Note: the PDK is modified. The flow below ran on ASAP7 with modified .lib files, in which the cells' delays, pin capacitances and power were randomly rescaled. The results are therefore not those of the original ASAP7. The other PDK files (.lef, .gds, wire RC) are unchanged.

### src/rtl/serial_addsub.sv
// Bit-serial WIDTH-bit adder/subtractor with start/busy/done handshake and active-low LED outputs.
// Optional carry/borrow-in port SW_CIN is enabled by defining SERIAL_ADDSUB_CARRY_IN_EN.
module serial_addsub #(
    parameter int WIDTH = 4
) (
    input  logic             CLK,
    input  logic             RST,
    input  logic [WIDTH-1:0] SW_A,
    input  logic [WIDTH-1:0] SW_B,
    input  logic             SW_MODE,
    input  logic             SW_START,
`ifdef SERIAL_ADDSUB_CARRY_IN_EN
    input  logic             SW_CIN,
`endif
    output logic [WIDTH-1:0] LD_RES,
    output logic             LD_CB,
    output logic             LD_BUSY,
    output logic             LD_DONE
);

    localparam logic [1:0] IDLE = 2'd0;
    localparam logic [1:0] RUN  = 2'd1;
    localparam logic [1:0] DONE = 2'd2;

    localparam int CW = (WIDTH > 1) ? $clog2(WIDTH) : 1;
    localparam logic [CW-1:0] LAST = CW'(WIDTH - 1);

    logic [1:0]       state;
    logic             start_q;
    logic             rise;
    logic [WIDTH-1:0] a_sr, b_sr, res_sr, res_hold;
    logic             mode;
    logic             cb_reg, cb_hold;
    logic [CW-1:0]    cnt;
    logic             bit_a, bit_b, bit_s, bit_c;
    logic             init_cb;

    assign rise = SW_START & ~start_q;

`ifdef SERIAL_ADDSUB_CARRY_IN_EN
    assign init_cb = SW_CIN;
`else
    assign init_cb = 1'b0;
`endif

    always_comb begin
        bit_a = a_sr[0];
        bit_b = b_sr[0];
        bit_s = bit_a ^ bit_b ^ cb_reg;
        if (mode)
            bit_c = (~bit_a & bit_b) | (~(bit_a ^ bit_b) & cb_reg);
        else
            bit_c = (bit_a & bit_b) | (cb_reg & (bit_a ^ bit_b));
    end

    always_ff @(posedge CLK) begin
        // start_q follows the switch even in reset so a switch held high
        // across reset release is not seen as a new rising edge
        start_q <= SW_START;
        if (RST) begin
            state    <= IDLE;
            a_sr     <= '0;
            b_sr     <= '0;
            res_sr   <= '0;
            res_hold <= '0;
            mode     <= 1'b0;
            cb_reg   <= 1'b0;
            cb_hold  <= 1'b0;
            cnt      <= '0;
        end else begin
            case (state)
                IDLE, DONE: begin
                    if (rise) begin
                        a_sr   <= SW_A;
                        b_sr   <= SW_B;
                        mode   <= SW_MODE;
                        cb_reg <= init_cb;
                        cnt    <= '0;
                        state  <= RUN;
                    end
                end
                RUN: begin
                    a_sr   <= a_sr >> 1;
                    b_sr   <= b_sr >> 1;
                    cb_reg <= bit_c;
                    res_sr <= {bit_s, res_sr[WIDTH-1:1]};
                    cnt    <= cnt + 1'b1;
                    if (cnt == LAST) begin
                        res_hold <= {bit_s, res_sr[WIDTH-1:1]};
                        cb_hold  <= bit_c;
                        state    <= DONE;
                    end
                end
                default: state <= IDLE;
            endcase
        end
    end

    assign LD_RES  = ~res_hold;
    assign LD_CB   = ~cb_hold;
    assign LD_BUSY = ~(state == RUN);
    assign LD_DONE = ~(state == DONE);

endmodule

### config.mk
export PLATFORM = asap7
export DESIGN_NAME = serial_addsub
export DESIGN_NICKNAME = d
export VERILOG_FILES = /design/src/rtl/serial_addsub.sv
export SDC_FILE = /design/constraint.sdc
export NUM_CORES = 1
export LEC_CHECK = 0
export BC_NLDM_LIB_FILES = /design/modified/asap7sc7p5t_AO_RVT_FF_nldm_211120.lib /design/modified/asap7sc7p5t_INVBUF_RVT_FF_nldm_220122.lib /design/modified/asap7sc7p5t_OA_RVT_FF_nldm_211120.lib /design/modified/asap7sc7p5t_SIMPLE_RVT_FF_nldm_211120.lib /design/modified/asap7sc7p5t_SEQ_RVT_FF_nldm_220123.lib
export BUFFER_PORTS_ARGS = -buffer_cell BUFx2_ASAP7_75t_R
export CAP_MARGIN = 20
export CELL_PAD_IN_SITES_DETAIL_PLACEMENT = 1
export CELL_PAD_IN_SITES_GLOBAL_PLACEMENT = 1
export CORE_MARGIN = 1
export CORE_UTILIZATION = 41
export CORNER = BC
export DETAILED_ROUTE_END_ITERATION = 12
export GPL_TIMING_DRIVEN = 0
export PLACE_DENSITY = 0.83
export SLEW_MARGIN = 40
export SYNTH_ARGS = -nofsm -noshare
export SYNTH_HDL_FRONTEND = slang
export SYNTH_SLANG_ARGS = --single-unit
### constraint.sdc
# times in ps, capacitances in fF
create_clock -name CLK -period 160 [get_ports CLK]
set_input_delay 32 -clock CLK [delete_from_list [all_inputs] [get_ports CLK]]
set_output_delay 32 -clock CLK [all_outputs]
set_load 2 [all_outputs]
### asap7_excerpts/config.mk
# From asap7/config.mk (excerpt)
# The design's config.mk overrides what is set with ?=.
export DONT_USE_CELLS          = *x1p*_ASAP7* *xp*_ASAP7*
export DONT_USE_CELLS          += SDF* ICG*
export IO_PLACER_H             ?= M4
export IO_PLACER_V             ?= M5
export PLACE_DENSITY ?= 0.60
export MIN_ROUTING_LAYER       ?= M2
export MIN_CLK_ROUTING_LAYER   ?= M4
export MAX_ROUTING_LAYER       ?= M7
### asap7_excerpts/tech.lef
# From asap7/lef/asap7_tech_1x_201209.lef (excerpt)
LAYER M2
  TYPE ROUTING ;
  DIRECTION HORIZONTAL ;
  WIDTH 0.018 ;
  PITCH 0.045 0.036 ;
END M2
LAYER M3
  TYPE ROUTING ;
  DIRECTION VERTICAL ;
  PITCH 0.036 ;
  WIDTH 0.018 ;
END M3
LAYER M4
  TYPE ROUTING ;
  DIRECTION HORIZONTAL ;
  PITCH 0.048 ;
  WIDTH 0.024 ;
END M4
LAYER M5
  TYPE ROUTING ;
  DIRECTION VERTICAL ;
  PITCH 0.048 ;
  WIDTH 0.024 ;
END M5
LAYER M6
  TYPE ROUTING ;
  DIRECTION HORIZONTAL ;
  PITCH 0.064 ;
  WIDTH 0.032 ;
END M6
LAYER M7
  TYPE ROUTING ;
  DIRECTION VERTICAL ;
  PITCH 0.064 ;
  WIDTH 0.032 ;
  TYPE ROUTING ;
  DIRECTION VERTICAL ;
END M7
# From asap7/lef/asap7sc7p5t_28_R_1x_220121a.lef (excerpt)
SITE asap7sc7p5t
  CLASS CORE ;
  SIZE 0.054 BY 0.270 ;
END asap7sc7p5t
### asap7_excerpts/setRC.tcl
# From asap7/setRC.tcl (excerpt)
# Resistance in kohm and capacitance in fF, per um of wire. Final timing uses extracted values instead.
set_layer_rc -layer M2 -resistance 4.62311E-02 -capacitance 1.84542E-01
set_layer_rc -layer M3 -resistance 3.63251E-02 -capacitance 1.53955E-01
set_layer_rc -layer M4 -resistance 2.03083E-02 -capacitance 1.89434E-01
set_layer_rc -layer M5 -resistance 1.93005E-02 -capacitance 1.71593E-01
set_layer_rc -layer M6 -resistance 1.18619E-02 -capacitance 1.76146E-01
set_layer_rc -layer M7 -resistance 1.25311E-02 -capacitance 1.47030E-01
set_wire_rc -signal -resistance 3.23151E-02 -capacitance 1.73323E-01
set_wire_rc -clock -resistance 5.13971E-02 -capacitance 1.44549E-01
### asap7_excerpts/modified/cells.lib
/* modified .lib: these are not the original PDK's values */
/* An excerpt, not the whole library; the values are the modified ones that the flow read. Cells:
   for some kinds of gate, the type with the most instances after synthesis (run 1). Some cells of
   the worst setup path after synthesis (run 1) are included. Delay tables are given for some arcs
   of that path, cut to the rows and columns near its slews and loads. The other tables are samples,
   cut to their first index points. All files have the units and conditions of the first. Other
   cells, attributes and tables are omitted. */
/* /design/modified/asap7sc7p5t_AO_RVT_FF_nldm_211120.lib (modified) */
library (asap7sc7p5t_AO_RVT_FF_nldm_211120) {
  delay_model : table_lookup;
  capacitive_load_unit (1,ff);
  leakage_power_unit : "1pW";
  time_unit : "1ps";
  voltage_unit : "1V";
  input_threshold_pct_fall : 50;
  input_threshold_pct_rise : 50;
  nom_voltage : 0.77;
  output_threshold_pct_fall : 50;
  output_threshold_pct_rise : 50;
  slew_lower_threshold_pct_fall : 10;
  slew_lower_threshold_pct_rise : 10;
  slew_upper_threshold_pct_fall : 90;
  slew_upper_threshold_pct_rise : 90;
  lu_table_template (delay_template_7x7_x1) {
    variable_1 : input_net_transition;
    variable_2 : total_output_net_capacitance;
  }
  power_lut_template (power_template_7x7_x1) {
    variable_1 : input_transition_time;
    variable_2 : total_output_net_capacitance;
  }
  cell (AOI211x1_ASAP7_75t_R) {
    area : 0.17496;
    leakage_power () {
      value : 34.0911;
    }
    pin (Y) {
      direction : output;
      function : "(!A1 * !B * !C) + (!A2 * !B * !C)";
      timing () {
        related_pin : "A1";
        timing_sense : negative_unate;
        timing_type : combinational;
        cell_rise (delay_template_7x7_x1) {
          index_1 ("5, 10");
          index_2 ("0.72, 1.44");
          values ( \
            "11.4557, 14.7347", \
            "12.7061, 16.0001" \
          );
        }
      }
      internal_power () {
        related_pin : "C";
        when : "(!A1 * !A2 * !B)";
        rise_power (power_template_7x7_x1) {
          index_1 ("5, 10, 20");
          index_2 ("0.72, 1.44, 2.88");
          values ( \
            "0.259302, 0.263823, 0.267895", \
            "0.253517, 0.256588, 0.260785", \
            "0.252357, 0.253715, 0.258501" \
          );
        }
      }
    }
    pin (A1) {
      direction : input;
      capacitance : 0.943243;
      rise_capacitance : 0.934313;
      fall_capacitance : 0.943243;
    }
    pin (A2) {
      direction : input;
      capacitance : 1.02691;
      rise_capacitance : 1.01062;
      fall_capacitance : 1.02691;
    }
    pin (B) {
      direction : input;
      capacitance : 1.00433;
      rise_capacitance : 0.987525;
      fall_capacitance : 1.00433;
    }
    pin (C) {
      direction : input;
      capacitance : 1.09147;
      rise_capacitance : 1.09147;
      fall_capacitance : 1.08977;
    }
  }
}
/* /design/modified/asap7sc7p5t_INVBUF_RVT_FF_nldm_220122.lib (modified) */
library (asap7sc7p5t_INVBUF_RVT_FF_nldm_211120) {
  lu_table_template (delay_template_7x7_x1) {
    variable_1 : input_net_transition;
    variable_2 : total_output_net_capacitance;
  }
  cell (BUFx6f_ASAP7_75t_R) {
    area : 0.1458;
    leakage_power () {
      value : 245.274;
    }
    pin (Y) {
      direction : output;
      function : "A";
      timing () {
        related_pin : "A";
        timing_sense : positive_unate;
        timing_type : combinational;
        cell_fall (delay_template_7x7_x1) {
          index_1 ("5, 10");
          index_2 ("2.88, 5.76");
          values ( \
            "14.5776, 16.6163", \
            "16.7064, 18.7301" \
          );
        }
      }
    }
    pin (A) {
      direction : input;
      capacitance : 1.22651;
      rise_capacitance : 1.22651;
      fall_capacitance : 1.22325;
    }
  }
  cell (INVx1_ASAP7_75t_R) {
    area : 0.04374;
    leakage_power () {
      value : 23.4837;
    }
    pin (Y) {
      direction : output;
      function : "!A";
      timing () {
        related_pin : "A";
        timing_sense : negative_unate;
        timing_type : combinational;
        cell_rise (delay_template_7x7_x1) {
          index_1 ("5, 10");
          index_2 ("0.72, 1.44");
          values ( \
            "6.33211, 8.73981", \
            "8.13408, 10.7901" \
          );
        }
      }
    }
    pin (A) {
      direction : input;
      capacitance : 0.758925;
      rise_capacitance : 0.758883;
      fall_capacitance : 0.758925;
    }
  }
}
/* /design/modified/asap7sc7p5t_OA_RVT_FF_nldm_211120.lib (modified) */
library (asap7sc7p5t_OA_RVT_FF_nldm_211120) {
  lu_table_template (delay_template_7x7_x1) {
    variable_1 : input_net_transition;
    variable_2 : total_output_net_capacitance;
  }
  power_lut_template (power_template_7x7_x1) {
    variable_1 : input_transition_time;
    variable_2 : total_output_net_capacitance;
  }
  cell (OA211x2_ASAP7_75t_R) {
    area : 0.11664;
    leakage_power () {
      value : 74.7116;
    }
    pin (Y) {
      direction : output;
      function : "(A1 * B * C) + (A2 * B * C)";
      timing () {
        related_pin : "A1";
        timing_sense : positive_unate;
        timing_type : combinational;
        cell_fall (delay_template_7x7_x1) {
          index_1 ("20, 40");
          index_2 ("1.44, 2.88");
          values ( \
            "22.9836, 25.4863", \
            "26.6675, 29.2187" \
          );
        }
      }
      internal_power () {
        related_pin : "C";
        when : "(!A1 * A2 * B)";
        rise_power (power_template_7x7_x1) {
          index_1 ("5, 10, 20");
          index_2 ("1.44, 2.88");
          values ( \
            "0.171728, 0.176218", \
            "0.170136, 0.174473", \
            "0.168159, 0.171824" \
          );
        }
      }
    }
    pin (A1) {
      direction : input;
      capacitance : 0.465403;
      rise_capacitance : 0.46151;
      fall_capacitance : 0.465403;
    }
    pin (A2) {
      direction : input;
      capacitance : 0.49056;
      rise_capacitance : 0.490258;
      fall_capacitance : 0.49056;
    }
    pin (B) {
      direction : input;
      capacitance : 0.375835;
      rise_capacitance : 0.375835;
      fall_capacitance : 0.37005;
    }
    pin (C) {
      direction : input;
      capacitance : 0.384644;
      rise_capacitance : 0.384644;
      fall_capacitance : 0.377662;
    }
  }
}
/* /design/modified/asap7sc7p5t_SIMPLE_RVT_FF_nldm_211120.lib (modified) */
library (asap7sc7p5t_SIMPLE_RVT_FF_nldm_250407) {
  lu_table_template (delay_template_7x7) {
    variable_1 : input_net_transition;
    variable_2 : total_output_net_capacitance;
  }
  cell (AND3x1_ASAP7_75t_R) {
    area : 0.08748;
    cell_leakage_power : 27.7274;
    leakage_power () {
      value : 27.7274;
    }
    pin (Y) {
      direction : output;
      function : "(A * B * C)";
      timing () {
        related_pin : "A";
        timing_sense : positive_unate;
        timing_type : combinational;
        cell_rise (delay_template_7x7) {
          index_1 ("5, 10");
          index_2 ("0.72, 1.44");
          values ( \
            "25.3344, 29.4518", \
            "27.3541, 31.4486" \
          );
        }
      }
    }
    pin (A) {
      direction : input;
      capacitance : 0.672922;
      rise_capacitance : 0.671995;
      fall_capacitance : 0.672922;
    }
    pin (B) {
      direction : input;
      capacitance : 0.63082;
      rise_capacitance : 0.63082;
      fall_capacitance : 0.619314;
    }
    pin (C) {
      direction : input;
      capacitance : 0.66478;
      rise_capacitance : 0.66478;
      fall_capacitance : 0.652482;
    }
  }
  cell (MAJx2_ASAP7_75t_R) {
    area : 0.13122;
    cell_leakage_power : 83.4013;
    leakage_power () {
      value : 83.4013;
    }
    pin (Y) {
      direction : output;
      function : "(A * B) + (A * C) + (B * C)";
      timing () {
        related_pin : "A";
        timing_sense : positive_unate;
        timing_type : combinational;
        cell_rise (delay_template_7x7) {
          index_1 ("5, 10, 20");
          index_2 ("1.44, 2.88, 5.76");
          values ( \
            "22.9417, 26.4911, 32.5631", \
            "24.9356, 28.4796, 34.5367", \
            "28.8799, 32.4132, 38.4563" \
          );
        }
      }
    }
    pin (A) {
      direction : input;
      capacitance : 0.640286;
      rise_capacitance : 0.640286;
      fall_capacitance : 0.63999;
    }
    pin (B) {
      direction : input;
      capacitance : 1.21318;
      rise_capacitance : 1.20246;
      fall_capacitance : 1.21318;
    }
    pin (C) {
      direction : input;
      capacitance : 1.04475;
      rise_capacitance : 1.04227;
      fall_capacitance : 1.04475;
    }
  }
  cell (NAND2x1_ASAP7_75t_R) {
    area : 0.08748;
    cell_leakage_power : 61.3392;
    leakage_power () {
      value : 61.3392;
    }
    pin (Y) {
      direction : output;
      function : "(!A) + (!B)";
      timing () {
        related_pin : "A";
        timing_sense : negative_unate;
        timing_type : combinational;
        cell_rise (delay_template_7x7) {
          index_1 ("5, 10, 20");
          index_2 ("0.72, 1.44");
          values ( \
            "9.61613, 12.0989", \
            "11.6485, 14.1462", \
            "15.2449, 18.2167" \
          );
        }
      }
    }
    pin (A) {
      direction : input;
      capacitance : 0.917133;
      rise_capacitance : 0.917133;
      fall_capacitance : 0.888513;
    }
    pin (B) {
      direction : input;
      capacitance : 0.918467;
      rise_capacitance : 0.917099;
      fall_capacitance : 0.918467;
    }
  }
  cell (NOR2x1_ASAP7_75t_R) {
    area : 0.08748;
    cell_leakage_power : 31.6523;
    leakage_power () {
      value : 31.6523;
    }
    pin (Y) {
      direction : output;
      function : "(!A * !B)";
      timing () {
        related_pin : "A";
        timing_sense : negative_unate;
        timing_type : combinational;
        cell_rise (delay_template_7x7) {
          index_1 ("5, 10, 20");
          index_2 ("0.72, 1.44, 2.88");
          values ( \
            "8.78647, 11.2328, 16.0174", \
            "10.3647, 12.8891, 17.6977", \
            "12.398, 15.4077, 20.7508" \
          );
        }
      }
    }
    pin (A) {
      direction : input;
      capacitance : 0.980496;
      rise_capacitance : 0.947475;
      fall_capacitance : 0.980496;
    }
    pin (B) {
      direction : input;
      capacitance : 0.993771;
      rise_capacitance : 0.993771;
      fall_capacitance : 0.992007;
    }
  }
  cell (OR2x2_ASAP7_75t_R) {
    area : 0.08748;
    pin (Y) {
      direction : output;
      function : "(A) + (B)";
      timing () {
        related_pin : "B";
        timing_sense : positive_unate;
        timing_type : combinational;
        cell_fall (delay_template_7x7) {
          index_1 ("20, 40");
          index_2 ("1.44, 2.88");
          values ( \
            "26.5535, 29.674", \
            "32.4554, 35.6897" \
          );
        }
      }
    }
    pin (A) {
      direction : input;
      capacitance : 0.660237;
      rise_capacitance : 0.645738;
      fall_capacitance : 0.660237;
    }
    pin (B) {
      direction : input;
      capacitance : 0.657848;
      rise_capacitance : 0.657848;
      fall_capacitance : 0.657192;
    }
  }
  cell (OR3x2_ASAP7_75t_R) {
    area : 0.10206;
    cell_leakage_power : 93.8758;
    leakage_power () {
      value : 93.8758;
    }
    pin (Y) {
      direction : output;
      function : "(A) + (B) + (C)";
      timing () {
        related_pin : "C";
        timing_sense : positive_unate;
        timing_type : combinational;
        cell_fall (delay_template_7x7) {
          index_1 ("5, 10, 20, 40");
          index_2 ("1.44, 2.88, 5.76");
          values ( \
            "31.2681, 35.0106, 41.0467", \
            "32.4143, 36.15, 42.1846", \
            "34.5894, 38.3201, 44.3636", \
            "38.372, 42.1819, 48.3114" \
          );
        }
      }
    }
    pin (A) {
      direction : input;
      capacitance : 0.752757;
      rise_capacitance : 0.752757;
      fall_capacitance : 0.751566;
    }
    pin (B) {
      direction : input;
      capacitance : 0.705104;
      rise_capacitance : 0.691486;
      fall_capacitance : 0.705104;
    }
    pin (C) {
      direction : input;
      capacitance : 0.739919;
      rise_capacitance : 0.724923;
      fall_capacitance : 0.739919;
    }
  }
  cell (XNOR2x2_ASAP7_75t_R) {
    area : 0.16038;
    cell_leakage_power : 126.579;
    leakage_power () {
      value : 126.579;
    }
    pin (Y) {
      direction : output;
      function : "(A * B) + (!A * !B)";
      timing () {
        related_pin : "A";
        timing_sense : non_unate;
        timing_type : combinational;
        cell_rise (delay_template_7x7) {
          index_1 ("5, 10");
          index_2 ("1.44, 2.88, 5.76");
          values ( \
            "21.5647, 23.9228, 28.1564", \
            "22.7663, 25.13, 29.3594" \
          );
        }
      }
    }
    pin (A) {
      direction : input;
      capacitance : 1.04977;
      rise_capacitance : 1.04356;
      fall_capacitance : 1.04977;
    }
    pin (B) {
      direction : input;
      capacitance : 0.98391;
      rise_capacitance : 0.98391;
      fall_capacitance : 0.89067;
    }
  }
}
/* /design/modified/asap7sc7p5t_SEQ_RVT_FF_nldm_220123.lib (modified) */
library (asap7sc7p5t_SEQ_RVT_FF_nldm_220123) {
  lu_table_template (delay_template_7x7) {
    variable_1 : input_net_transition;
    variable_2 : total_output_net_capacitance;
  }
  power_lut_template (passive_power_template_7x1) {
    variable_1 : input_transition_time;
  }
  cell (DFFHQNx1_ASAP7_75t_R) {
    area : 0.2916;
    leakage_power () {
      value : 84.3909;
    }
    pin (QN) {
      direction : output;
      function : "IQN";
      timing () {
        related_pin : "CLK";
        timing_sense : non_unate;
        timing_type : rising_edge;
        cell_fall (delay_template_7x7) {
          index_1 ("5, 10, 20");
          index_2 ("2.88, 5.76, 11.52");
          values ( \
            "53.2038, 64.5446, 83.46", \
            "55.1616, 66.5011, 85.3976", \
            "58.6303, 69.9735, 88.9088" \
          );
        }
      }
    }
    pin (CLK) {
      direction : input;
      capacitance : 0.480249;
      rise_capacitance : 0.476053;
      fall_capacitance : 0.480249;
      internal_power () {
        when : "(!D * !QN)";
        fall_power (passive_power_template_7x1) {
          index_1 ("5, 10");
          values ( \
            "0.532855, 0.528554" \
          );
        }
      }
    }
    pin (D) {
      direction : input;
      capacitance : 0.571642;
      rise_capacitance : 0.571642;
      fall_capacitance : 0.569716;
    }
    ff (IQN,IQNN) {
      clocked_on : "CLK";
      next_state : "!D";
    }
  }
}
Results with the modified .lib:
## Cells and area after synthesis (run 1), for the excerpt's cell types

Cells by type:

| cell type | number | total area (µm²) |
|---|---|---|
| DFFHQNx1 | 23 | 6.707 |
| OA211x2 | 12 | 1.400 |
| INVx1 | 12 | 0.525 |
| AOI211x1 | 7 | 1.225 |
| AND3x1 | 6 | 0.525 |
| BUFx6f | 5 | 0.729 |
| XNOR2x2 | 3 | 0.481 |
| NAND2x1 | 3 | 0.262 |
| NOR2x1 | 2 | 0.175 |
| MAJx2 | 1 | 0.131 |
| OR3x2 | 1 | 0.102 |
| OR2x2 | 1 | 0.087 |
| types not in the excerpt (16) | 42 | 4.913 |
| total | 118 | 17.263 |

## Cell delays on the worst setup path before layout (run 1)

OpenSTA, ideal clock, no wires.

- Path kind: flip-flop to flip-flop
- Clock arrival at the launching flip-flop: 0.0 ps

Arc by arc:

| cell type | timing arc | edges | input transition (ps) | output load (fF) | arc delay (ps) | output arrival (ps) |
|---|---|---|---|---|---|---|
| DFFHQNx1 | CLK to QN | rise to fall | 0.0 | 3.03 | 51.8 | 51.8 |
| OR2x2 | B to Y | fall to fall | 32.6 | 2.39 | 32.4 | 84.2 |
| OR3x2 | C to Y | fall to fall | 14.1 | 4.16 | 39.7 | 123.9 |
| OA211x2 | A1 to Y | fall to fall | 22.0 | 1.22 | 23.0 | 146.9 |
| BUFx6f | A to Y | fall to fall | 9.6 | 0.57 | 14.9 | 161.8 |

- Data arrival time: 161.8 ps
- Required time: 152.8 ps
- Path slack: -9.1 ps

Results with the modified .lib:
==> results of run 1 <==
metrics by stage:
stage | hold slack, ps | util | instances | area (um2)
2_1_floorplan | 20.23 | - | 118 | 17.26
3_3_place_gp | 41.80 | 0.4973 | 181 | 19.84
3_5_place_dp | 42.36 | 0.4973 | 181 | 19.84
4_1_cts | 1.287 | 0.5875 | 205 | 23.44
5_1_grt | 2.000 | 0.5985 | 209 | 23.88
6_report | 1.391 | 0.5985 | 209 | 23.88
what timing repair did:
action / CTS / global route
hold endpoints to repair: 1 / 0
gates cloned: 5 / 0
setup endpoints to repair: 21 / 27
pin swaps: 12 / 5
setup buffers: 15 / 9
hold buffers: 1 / 0
resized for setup: 33 / 8
critical path: cells and delay by family (launching register included):
kind	cells	cell delay [ps]
flops	1	54
buf+inv	3	60
simple gates	1	7
power by group:
part	total [mW]	leakage [nW]	switching, mW	internal (mW)
combinational	0.0907	12.6	0.0387	0.0521
sequential	0.173	2.10	0.00685	0.166
clock	0.0967	0.164	0.0626	0.0341
metal layers:
metal,GRT usage,vias up
M1,-,514
M2,0.1575,733
M5,0.01813,0
M4,0.02323,11
M7,0,-
M6,0,0
M3,0.1796,65
worst max-delay path by stage:
stage | startpoint | to | slack [ps] | cells past startpoint
global route | state[1] | LD_DONE | -45 | 4
CTS | state[0] | LD_DONE | -38 | 4
detailed placement | state[1] | cnt[0] | -17 | 4
finish | state[0] | LD_DONE | -41 | 4
global placement | cnt[0] | res_hold[3] | -13 | 4
floorplan | cnt[0] | res_hold[3] | -7 | 4
cells in the mapped netlist, types with 2 or more instances:
cell	instances
OA211x2	12
BUFx2	4
OAI21x1	2
AO32x1	6
OA21x2	11
DFFHQNx1	23
AOI211x1	7
BUFx6f	5
XNOR2x2	3
AND4x1	3
AO31x2	2
AND2x2	2
NOR2x1	2
BUFx3	4
INVx1	12
AND3x1	6
NAND2x1	3
layout make-up:
cell class | instances | share of cell area
Multi-Input combinational cell | 69 | 0.3681
Sequential cell | 23 | 0.2808
Timing Repair Buffer | 42 | 0.1819
Buffer | 11 | 0.07082
Tap cell | 46 | 0.05617
Inverter | 14 | 0.02991
Clock buffer | 4 | 0.01221
cells by family (layout without fill, tap and decap cells):
family,Yosys count,count (layout)
and+or+nand+nor,22,23
xor gates and xnor gates,3,3
adders and majority gates,1,1
DFF,23,23
buffers and inverters,27,71
AOI/OAI and AO/OA,42,42
==> metrics.yaml, run 1 <==
status:
  status: "finished with violations"
  failed_checks: "negative setup slack"
setup_path:
  crit_slowest_cell: "DFFHQNx1"
  timing.rr.end: "cnt[1]"
  critical_path_class: "reg -> out"
  r2r_setup_slack_ps: -40
  cp.arrival_ps: 169
  required_ps: 128
  slowest_delay_ps: 54
  cp_max_fo: 4
  regToRegStartpoint: "state[0]"
  critPathLaunchType: "register"
  end_kind: "output port"
  rr_worst_depth: 5
  cp_cell_sequence: "BUFx6f, BUFx12f, NAND2x2, BUFx3"
logic_synthesis:
  synthesis.area_um2: 17.26
  seq_area_frac_synth: 0.3885
  syn_nets: 130
  syn_inst: 118
  synth_ff_type: "DFFHQNx1"
  synth_compound_area_frac: 0.3193
  synth_comb_area_leader: "compound AO/OA/AOI/OAI gates"
  yosysTopAreaCell: "DFFHQNx1"
  synth-simple-area-share: 0.1385
  synth_top_area_frac: 0.3885
  synth_xor_area_frac: 0.02787
  yosys.area_share.adder: 0.007601
  synth_cell_types: 28
  synth_area_leaders: "DFFHQNx1 39%, OA211x2 8.1%, AOI211x1 7.1%, OA21x2 6.5%, BUFx6f 4.2%"
  yosys_warnings: 1
  async_reset_ff_frac: 0
  ys_seq_elements: 23
  synth_area_per_cell_um2: 0.1463
detailed_routing:
  drt_iter0_drc: 58
  ant_nets: 0
  wl_m2_um: 146
  dr.pass1.iters: 2
  wl_m3_um: 227
  vias_per_cell: 6.330
  totalWireLength_um: 416
  avgRoutedWirePerCell_um: 1.990
  via_count: 1323
  maxUsedRoutingLayer: "M5"
  route.m4.wl_um: 34
  drc: 0
min_path:
  min_from: "RST"
  holdPathEnd: "cb_hold"
  min_path_type: "in -> reg"
  hold_depth: 2
die:
  die_w_um: 8.488
  coreArea_um2: 39.91
  die_area_um2: 72.05
  start_util: 0.4326
  rows: 23
  num_io_pins: 19
  die_h_um: 8.488
power_and_ir_drop:
  vdd_drop_max_uv: 4639
  power_density_nw_per_um2: 15090
  power_leakage_nw: 14.85
  power.total_uw: 360.4
timing:
  period_needed_ps: 200.6
  fin_worst_skew_ps: 4.143
  fin_ws_ps: -40.60
  relSlewSlack: 0.8255
  worst_slew_pin_slew_ps: 55.85
  slew_violations: 0
  fin_crit_sh: 1.254
  rsz0062_at_grt: "true"
  fin_tns_setup_ps: -703.1
  finalHoldViolCount: 0
  fmax_mhz: 4985
  setup-violations-final: 23
placement:
  gp_congestion: 0.4583
  place_hpwl_um: 240.5
  portBuffers: 17
  pre_cts_ws_ps: -16.60
final_layout:
  area_growth_pct: 38.34
  nFillCells: 263
  mostFrequentLayoutCells: "23 x DFFHQNx1, 22 x BUFx2, 18 x BUFx3, 12 x OA211x2"
  final_common_cell: "DFFHQNx1"
  reg_top3: "a_sr: 4 flops, b_sr: 4 flops, res_hold: 4 flops"
  drive_gt1_frac: 0.6258
  multi_input_area_um2: 8.792
  diodes: 0
  nNetsFinal: 176
  seq_area_um2: 6.707
cts:
  root_buffer: "BUFx2"
  cts_buffers: 3
  clockBufferDepth: 2
  cts_tree: "done"
  cts-htree-levels: 1
  path_clk_slew_ps: 35
  clk_latency_ps: 45
  cts.sinks: 23
run:
  max_cap_violations: 0
global_routing:
  grt_pass1_wl_um: 682
  grt.total_usage: 0.07880
  grt_max_degree: 13
  grt_pass1_vias: 1374
  grt-ovfl-total: 0
Note: power is estimated with default switching activity, not from simulation.
==> run 2, diff against run 1 <==
--- a/config.mk
+++ b/config.mk
@@ -13,6 +13,7 @@
 export CORE_MARGIN = 1
 export CORE_UTILIZATION = 41
 export CORNER = BC
+export CTS_BUF_LIST = BUFx4_ASAP7_75t_R BUFx8_ASAP7_75t_R BUFx16f_ASAP7_75t_R
 export DETAILED_ROUTE_END_ITERATION = 12
 export GPL_TIMING_DRIVEN = 0
 export PLACE_DENSITY = 0.83
Results with the modified .lib:
==> run 2 against run 1 <==
The flow still finishes with violations (negative setup slack). Sequential power about the same. Die area is the same. Register-to-register slack better by 8 ps. Global-route usage fell by 0.27 points. Clock skew shrank 1.3 ps. Utilization up 0.37 points. Critical path type unchanged. Highest routed layer unchanged. First-iteration DRC count fell by 71%. Flip-flop and latch count unchanged. Final cell count shrank 0.48%. Routed wire length rose by 3.8%. Critical path depth unchanged. Cell area grew 0.61%.
==> metrics.yaml, run 2 (same netlist as run 1, synthesis figures left out) <==
global_routing:
  grt_max_degree: 13
  grt_pass1_wl_um: 650
  grt.total_usage: 0.07610
  grt_pass1_vias: 1318
  grt-ovfl-total: 0
status:
  failed_checks: "negative setup slack"
  status: "finished with violations"
timing:
  slew_violations: 0
  finalHoldWorstSlack_ps: 4.080
  relSlewSlack: 0.8097
  fin_worst_skew_ps: 2.865
  fin_crit_sh: 1.269
  fin_tns_setup_ps: -467.4
  setup-violations-final: 23
  fmax_mhz: 4923
  finalHoldViolCount: 0
  fin_ws_ps: -43.12
  rsz0062_at_grt: "true"
  worst_slew_pin_slew_ps: 60.91
  period_needed_ps: 203.1
detailed_routing:
  dr.pass1.iters: 2
  drc: 0
  avgRoutedWirePerCell_um: 2.077
  via_count: 1338
  totalWireLength_um: 432
  drt_iter0_drc: 17
  vias_per_cell: 6.433
  ant_nets: 0
final_layout:
  area_growth_pct: 39.19
  diodes: 0
  final_common_cell: "DFFHQNx1"
  seq_area_um2: 6.721
  multi_input_area_um2: 8.952
  final_util: 0.6021
  nNetsFinal: 175
  reg_top3: "a_sr: 4 flops, b_sr: 4 flops, res_hold: 4 flops"
  drive_gt1_frac: 0.6358
  mostFrequentLayoutCells: "22 x DFFHQNx1, 18 x BUFx3, 16 x BUFx2, 12 x OA211x2"
  final_area_um2: 24.03
  nFillCells: 260
placement:
  gp_congestion: 0.4583
  postPlaceCellArea_um2: 19.84
  pre_cts_ws_ps: -16.60
  portBuffers: 17
  place_hpwl_um: 240.5
setup_path:
  regToRegStartpoint: "state[0]"
  end_kind: "output port"
  required_ps: 128
  timing.rr.end: "cnt[1]"
  cp_max_fo: 4
  r2r_setup_slack_ps: -32
  rr_worst_depth: 5
  slowest_delay_ps: 51
  cp_cell_sequence: "BUFx6f, BUFx12f, NAND2x2, BUFx3"
  cp.arrival_ps: 171
  crit_slowest_cell: "DFFHQNx1"
  critical_path_class: "reg -> out"
  critPathLaunchType: "register"
die:
  rows: 23
  coreArea_um2: 39.91
  num_io_pins: 19
  die_w_um: 8.488
  die_h_um: 8.488
  die_area_um2: 72.05
  start_util: 0.4326
power_and_ir_drop:
  vdd_drop_max_uv: 5345
  power_density_nw_per_um2: 16200
  power_leakage_nw: 14.71
cts:
  cts-htree-levels: 1
  path_clk_slew_ps: 22
  cts_tree: "done"
  cts_buffers: 3
  clockBufferDepth: 2
  clk_latency_ps: 50
  root_buffer: "BUFx4"
  cts.sinks: 23
min_path:
  min_path_type: "in -> reg"
  holdPathEnd: "start_q"
  min_from: "SW_START"
  hold_depth: 2
run:
  max_cap_violations: 0
run 2: cell types whose count changed in the layout (fill, tap and decap cells not counted), sizes merged:
cell | previous run | this run
BUF | 57 | 56
run 2: power breakdown:
group / switching, mW / leakage [nW] / internal (mW)
Combinational: 0.0391 / 12.3 / 0.0515
Clock: 0.0640 / 0.286 / 0.0610
Sequential: 0.00768 / 2.13 / 0.166
run 2: worst max-delay path by stage:
stage               startpoint     endpoint  slack (ps)
floorplan               cnt[0]  res_hold[3]          -7
finish                state[0]      LD_DONE         -43
detailed placement    state[1]       cnt[0]         -17
CTS                   state[0]      LD_DONE         -41
global placement        cnt[0]  res_hold[3]         -13
global route          state[0]      LD_DONE         -47
run 2: area by class of cell:
| type | instances | share of cell area |
|---|---|---|
| Inverter | 14 | 0.02973 |
| Multi-Input combinational cell | 69 | 0.3726 |
| Clock buffer | 4 | 0.01699 |
| Sequential cell | 23 | 0.2797 |
| Tap cell | 46 | 0.05583 |
| Buffer | 13 | 0.08252 |
| Timing Repair Buffer | 39 | 0.1626 |
run 2: worst max-delay path, delay by kind of cell, from the launching register on:
family,cells,cell delay (ps)
buf+inv,3,60
flops,1,51
simple gates,1,7
run 2: stage by stage:
stage	power, mW	std cells
6_report	0.3892	208
5_1_grt	0.4004	208
4_1_cts	0.3843	203
3_5_place_dp	0.2441	181
3_3_place_gp	0.2427	181
2_1_floorplan	0.2308	118
run 2: timing repair:
action	in CTS	in global routing
setup endpoints to repair	22	28
hold buffers	2	0
setup buffers	12	6
pin swaps	4	10
gates cloned	4	2
resized for setup	28	21
endpoints found under the hold margin	7	0
run 2: per-layer routing:
layer  vias to the layer above  GRT usage  wire (um)
M1                         512          -          -
M2                         750     0.1588        163
M3                          64     0.1602        224
M4                          12    0.02263         33
M5                           0    0.02750         11
M6                           0          0          0
M7                           -          0          0
==> run 3, diff against run 2 <==
--- a/config.mk
+++ b/config.mk
@@ -10,13 +10,13 @@
 export CAP_MARGIN = 20
 export CELL_PAD_IN_SITES_DETAIL_PLACEMENT = 1
 export CELL_PAD_IN_SITES_GLOBAL_PLACEMENT = 1
-export CORE_MARGIN = 1
-export CORE_UTILIZATION = 41
+export CORE_MARGIN = 2.5
+export CORE_UTILIZATION = 25
 export CORNER = BC
 export CTS_BUF_LIST = BUFx4_ASAP7_75t_R BUFx8_ASAP7_75t_R BUFx16f_ASAP7_75t_R
 export DETAILED_ROUTE_END_ITERATION = 12
 export GPL_TIMING_DRIVEN = 0
-export PLACE_DENSITY = 0.83
+export PLACE_DENSITY = 0.59
 export SLEW_MARGIN = 40
 export SYNTH_ARGS = -nofsm -noshare
 export SYNTH_HDL_FRONTEND = slang
Results with the modified .lib:
==> run 3 against run 2 <==
Critical path depth did not move. Power fell by 2.9%. Cell area rose by 1.8%. Utilization fell by 24 points. Largest cell class unchanged. Flip-flop and latch count did not move. Clock-buffer cell count fell by 1. Critical path type unchanged. Non-clock buffer count rose by 1. Via count fell by 2.6%. The flow still finishes with violations (negative setup slack). Clock power fell by 7%. Critical endpoint unchanged. First-iteration DRC count rose to 6.3 times the previous value.
==> metrics.yaml, run 3 (same netlist as run 1, synthesis figures left out) <==
status:
  status: "finished with violations"
  failed_checks: "negative setup slack"
die:
  rows: 30
  coreArea_um2: 66.92
  die_area_um2: 177.1
  die_h_um: 13.31
  start_util: 0.2580
  num_io_pins: 19
  die_w_um: 13.31
min_path:
  min_path_type: "in -> reg"
  min_from: "SW_START"
placement:
  portBuffers: 17
  gp_congestion: 0.4977
  postPlaceCellArea_um2: 20.25
  pre_cts_ws_ps: -16.41
  dp.cells: 195
  place_hpwl_um: 276.2
timing:
  rsz0062_at_grt: "true"
  relSlewSlack: 0.8241
  worst_slew_pin_slew_ps: 56.27
  setup-violations-final: 23
  period_needed_ps: 201.7
  finalHoldWorstSlack_ps: 3.635
  fin_tns_setup_ps: -405.2
  fin_crit_sh: 1.261
  fin_ws_ps: -41.72
  fmax_mhz: 4957
  slew_violations: 0
  fin_worst_skew_ps: 2.178
  finalHoldViolCount: 0
setup_path:
  critical_path_class: "reg -> out"
  cp_max_fo: 2
  crit_slowest_cell: "DFFHQNx1"
  cpLargestDelayFamily: "flip-flops"
  regToRegStartpoint: "state[0]"
  slowest_delay_ps: 60
  cp_num_buf_inv: 3
  cp.arrival_ps: 170
  critPathLaunchType: "register"
  crit_path_start: "state[1]"
  cp_common_cell: "BUFx6f"
  end_kind: "output port"
  required_ps: 128
  cp_cell_sequence: "INVx2, BUFx6f, NAND2x2, BUFx6f"
detailed_routing:
  avgRoutedWirePerCell_um: 1.924
  route.m4.wl_um: 38
  drc: 0
  totalWireLength_um: 429
  wl_m2_um: 192
  via_count: 1303
  dr.pass1.iters: 3
  drt_iter0_drc: 107
  ant_nets: 0
  vias_per_cell: 5.843
  wl_m3_um: 188
power_and_ir_drop:
  vdd_drop_max_uv: 4198
  power_density_nw_per_um2: 15450
  switchingPower_uw: 112.9
  p_seq_frac: 0.457
  clockPowerShare: 0.306
  power.total_uw: 378.0
  power_leakage_nw: 14.89
  p_comb_frac: 0.237
  netSwitchingFraction: 0.2985
  intPower_uw: 265.2
final_layout:
  area_growth_pct: 41.72
  final_area_um2: 24.47
  drive_gt1_frac: 0.6319
  diodes: 0
  final_util: 0.3656
  reg_top3: "a_sr: 4 flops, b_sr: 4 flops, res_hold: 4 flops"
  mostFrequentLayoutCells: "23 x DFFHQNx1, 22 x BUFx3, 14 x BUFx2, 12 x OA211x2"
  nNetsFinal: 176
  final_common_cell: "DFFHQNx1"
  layoutNonFillerInstCount: 223
global_routing:
  grt-ovfl-total: 0
  grt_pass1_vias: 1279
  grt_pass1_wl_um: 673
  grt_max_degree: 14
  grt.total_usage: 0.02947
cts:
  cts_buffers: 3
  clockBufferDepth: 2
  cts-htree-levels: 1
  root_buffer: "BUFx4"
  cts_tree: "done"
  cts.sinks: 23
  clk_latency_ps: 50
  path_clk_slew_ps: 23
run:
  max_cap_violations: 0
run 3: cell count changes in the layout (fill, tap and decap cells not counted):
cell      delta
BUFx3        +4
BUFx2        -2
DFFHQNx1     +1
BUFx4        -1
BUFx4f       -1
DFFHQNx2     -1
INVx2        +1
run 3: repair_timing:
action / 4_1_cts / 5_1_grt
gates cloned: 5 / 0
endpoints found under the hold margin: 7 / 0
setup endpoints to repair: 25 / 29
pin swaps: 7 / 5
hold buffers: 2 / 0
setup buffers: 15 / 5
resized for setup: 34 / 9
run 3: power by group through the flow:
stage	Combinational (mW)	Clock [mW]	Sequential (mW)
6_report	0.0894	0.116	0.173
5_1_grt	0.0935	0.122	0.173
4_1_cts	0.0896	0.116	0.173
3_5_place_dp	0.0655	0	0.179
3_3_place_gp	0.0648	0	0.179
2_1_floorplan	0.0526	0	0.178
run 3: final timing paths:
path / end / slack [ps] / cells past startpoint
min reg2reg: res_sr[1] / 53 / 1
max: LD_DONE / -42 / 4
min: start_q / 4 / 2
max reg2reg: cnt[1] / -32 / 5
run 3: final cells by class:
type                            instances  area (um2)
Fill cell                             401       42.46
Multi-Input combinational cell         69       8.952
Sequential cell                        23       6.707
Timing Repair Buffer                   41       4.141
Buffer                                 12       1.837
Tap cell                               60       1.750
Inverter                               14      0.7144
Clock buffer                            3      0.3062
Clock inverter                          1     0.05832
run 3: per-layer routing:
metal | GRT usage | share of wire
M2 | 0.06763 | 0.45
M3 | 0.05135 | 0.44
M4 | 0.01753 | 0.089
M5 | 0.007689 | 0.021
M6 | 0 | 0
M7 | 0 | 0
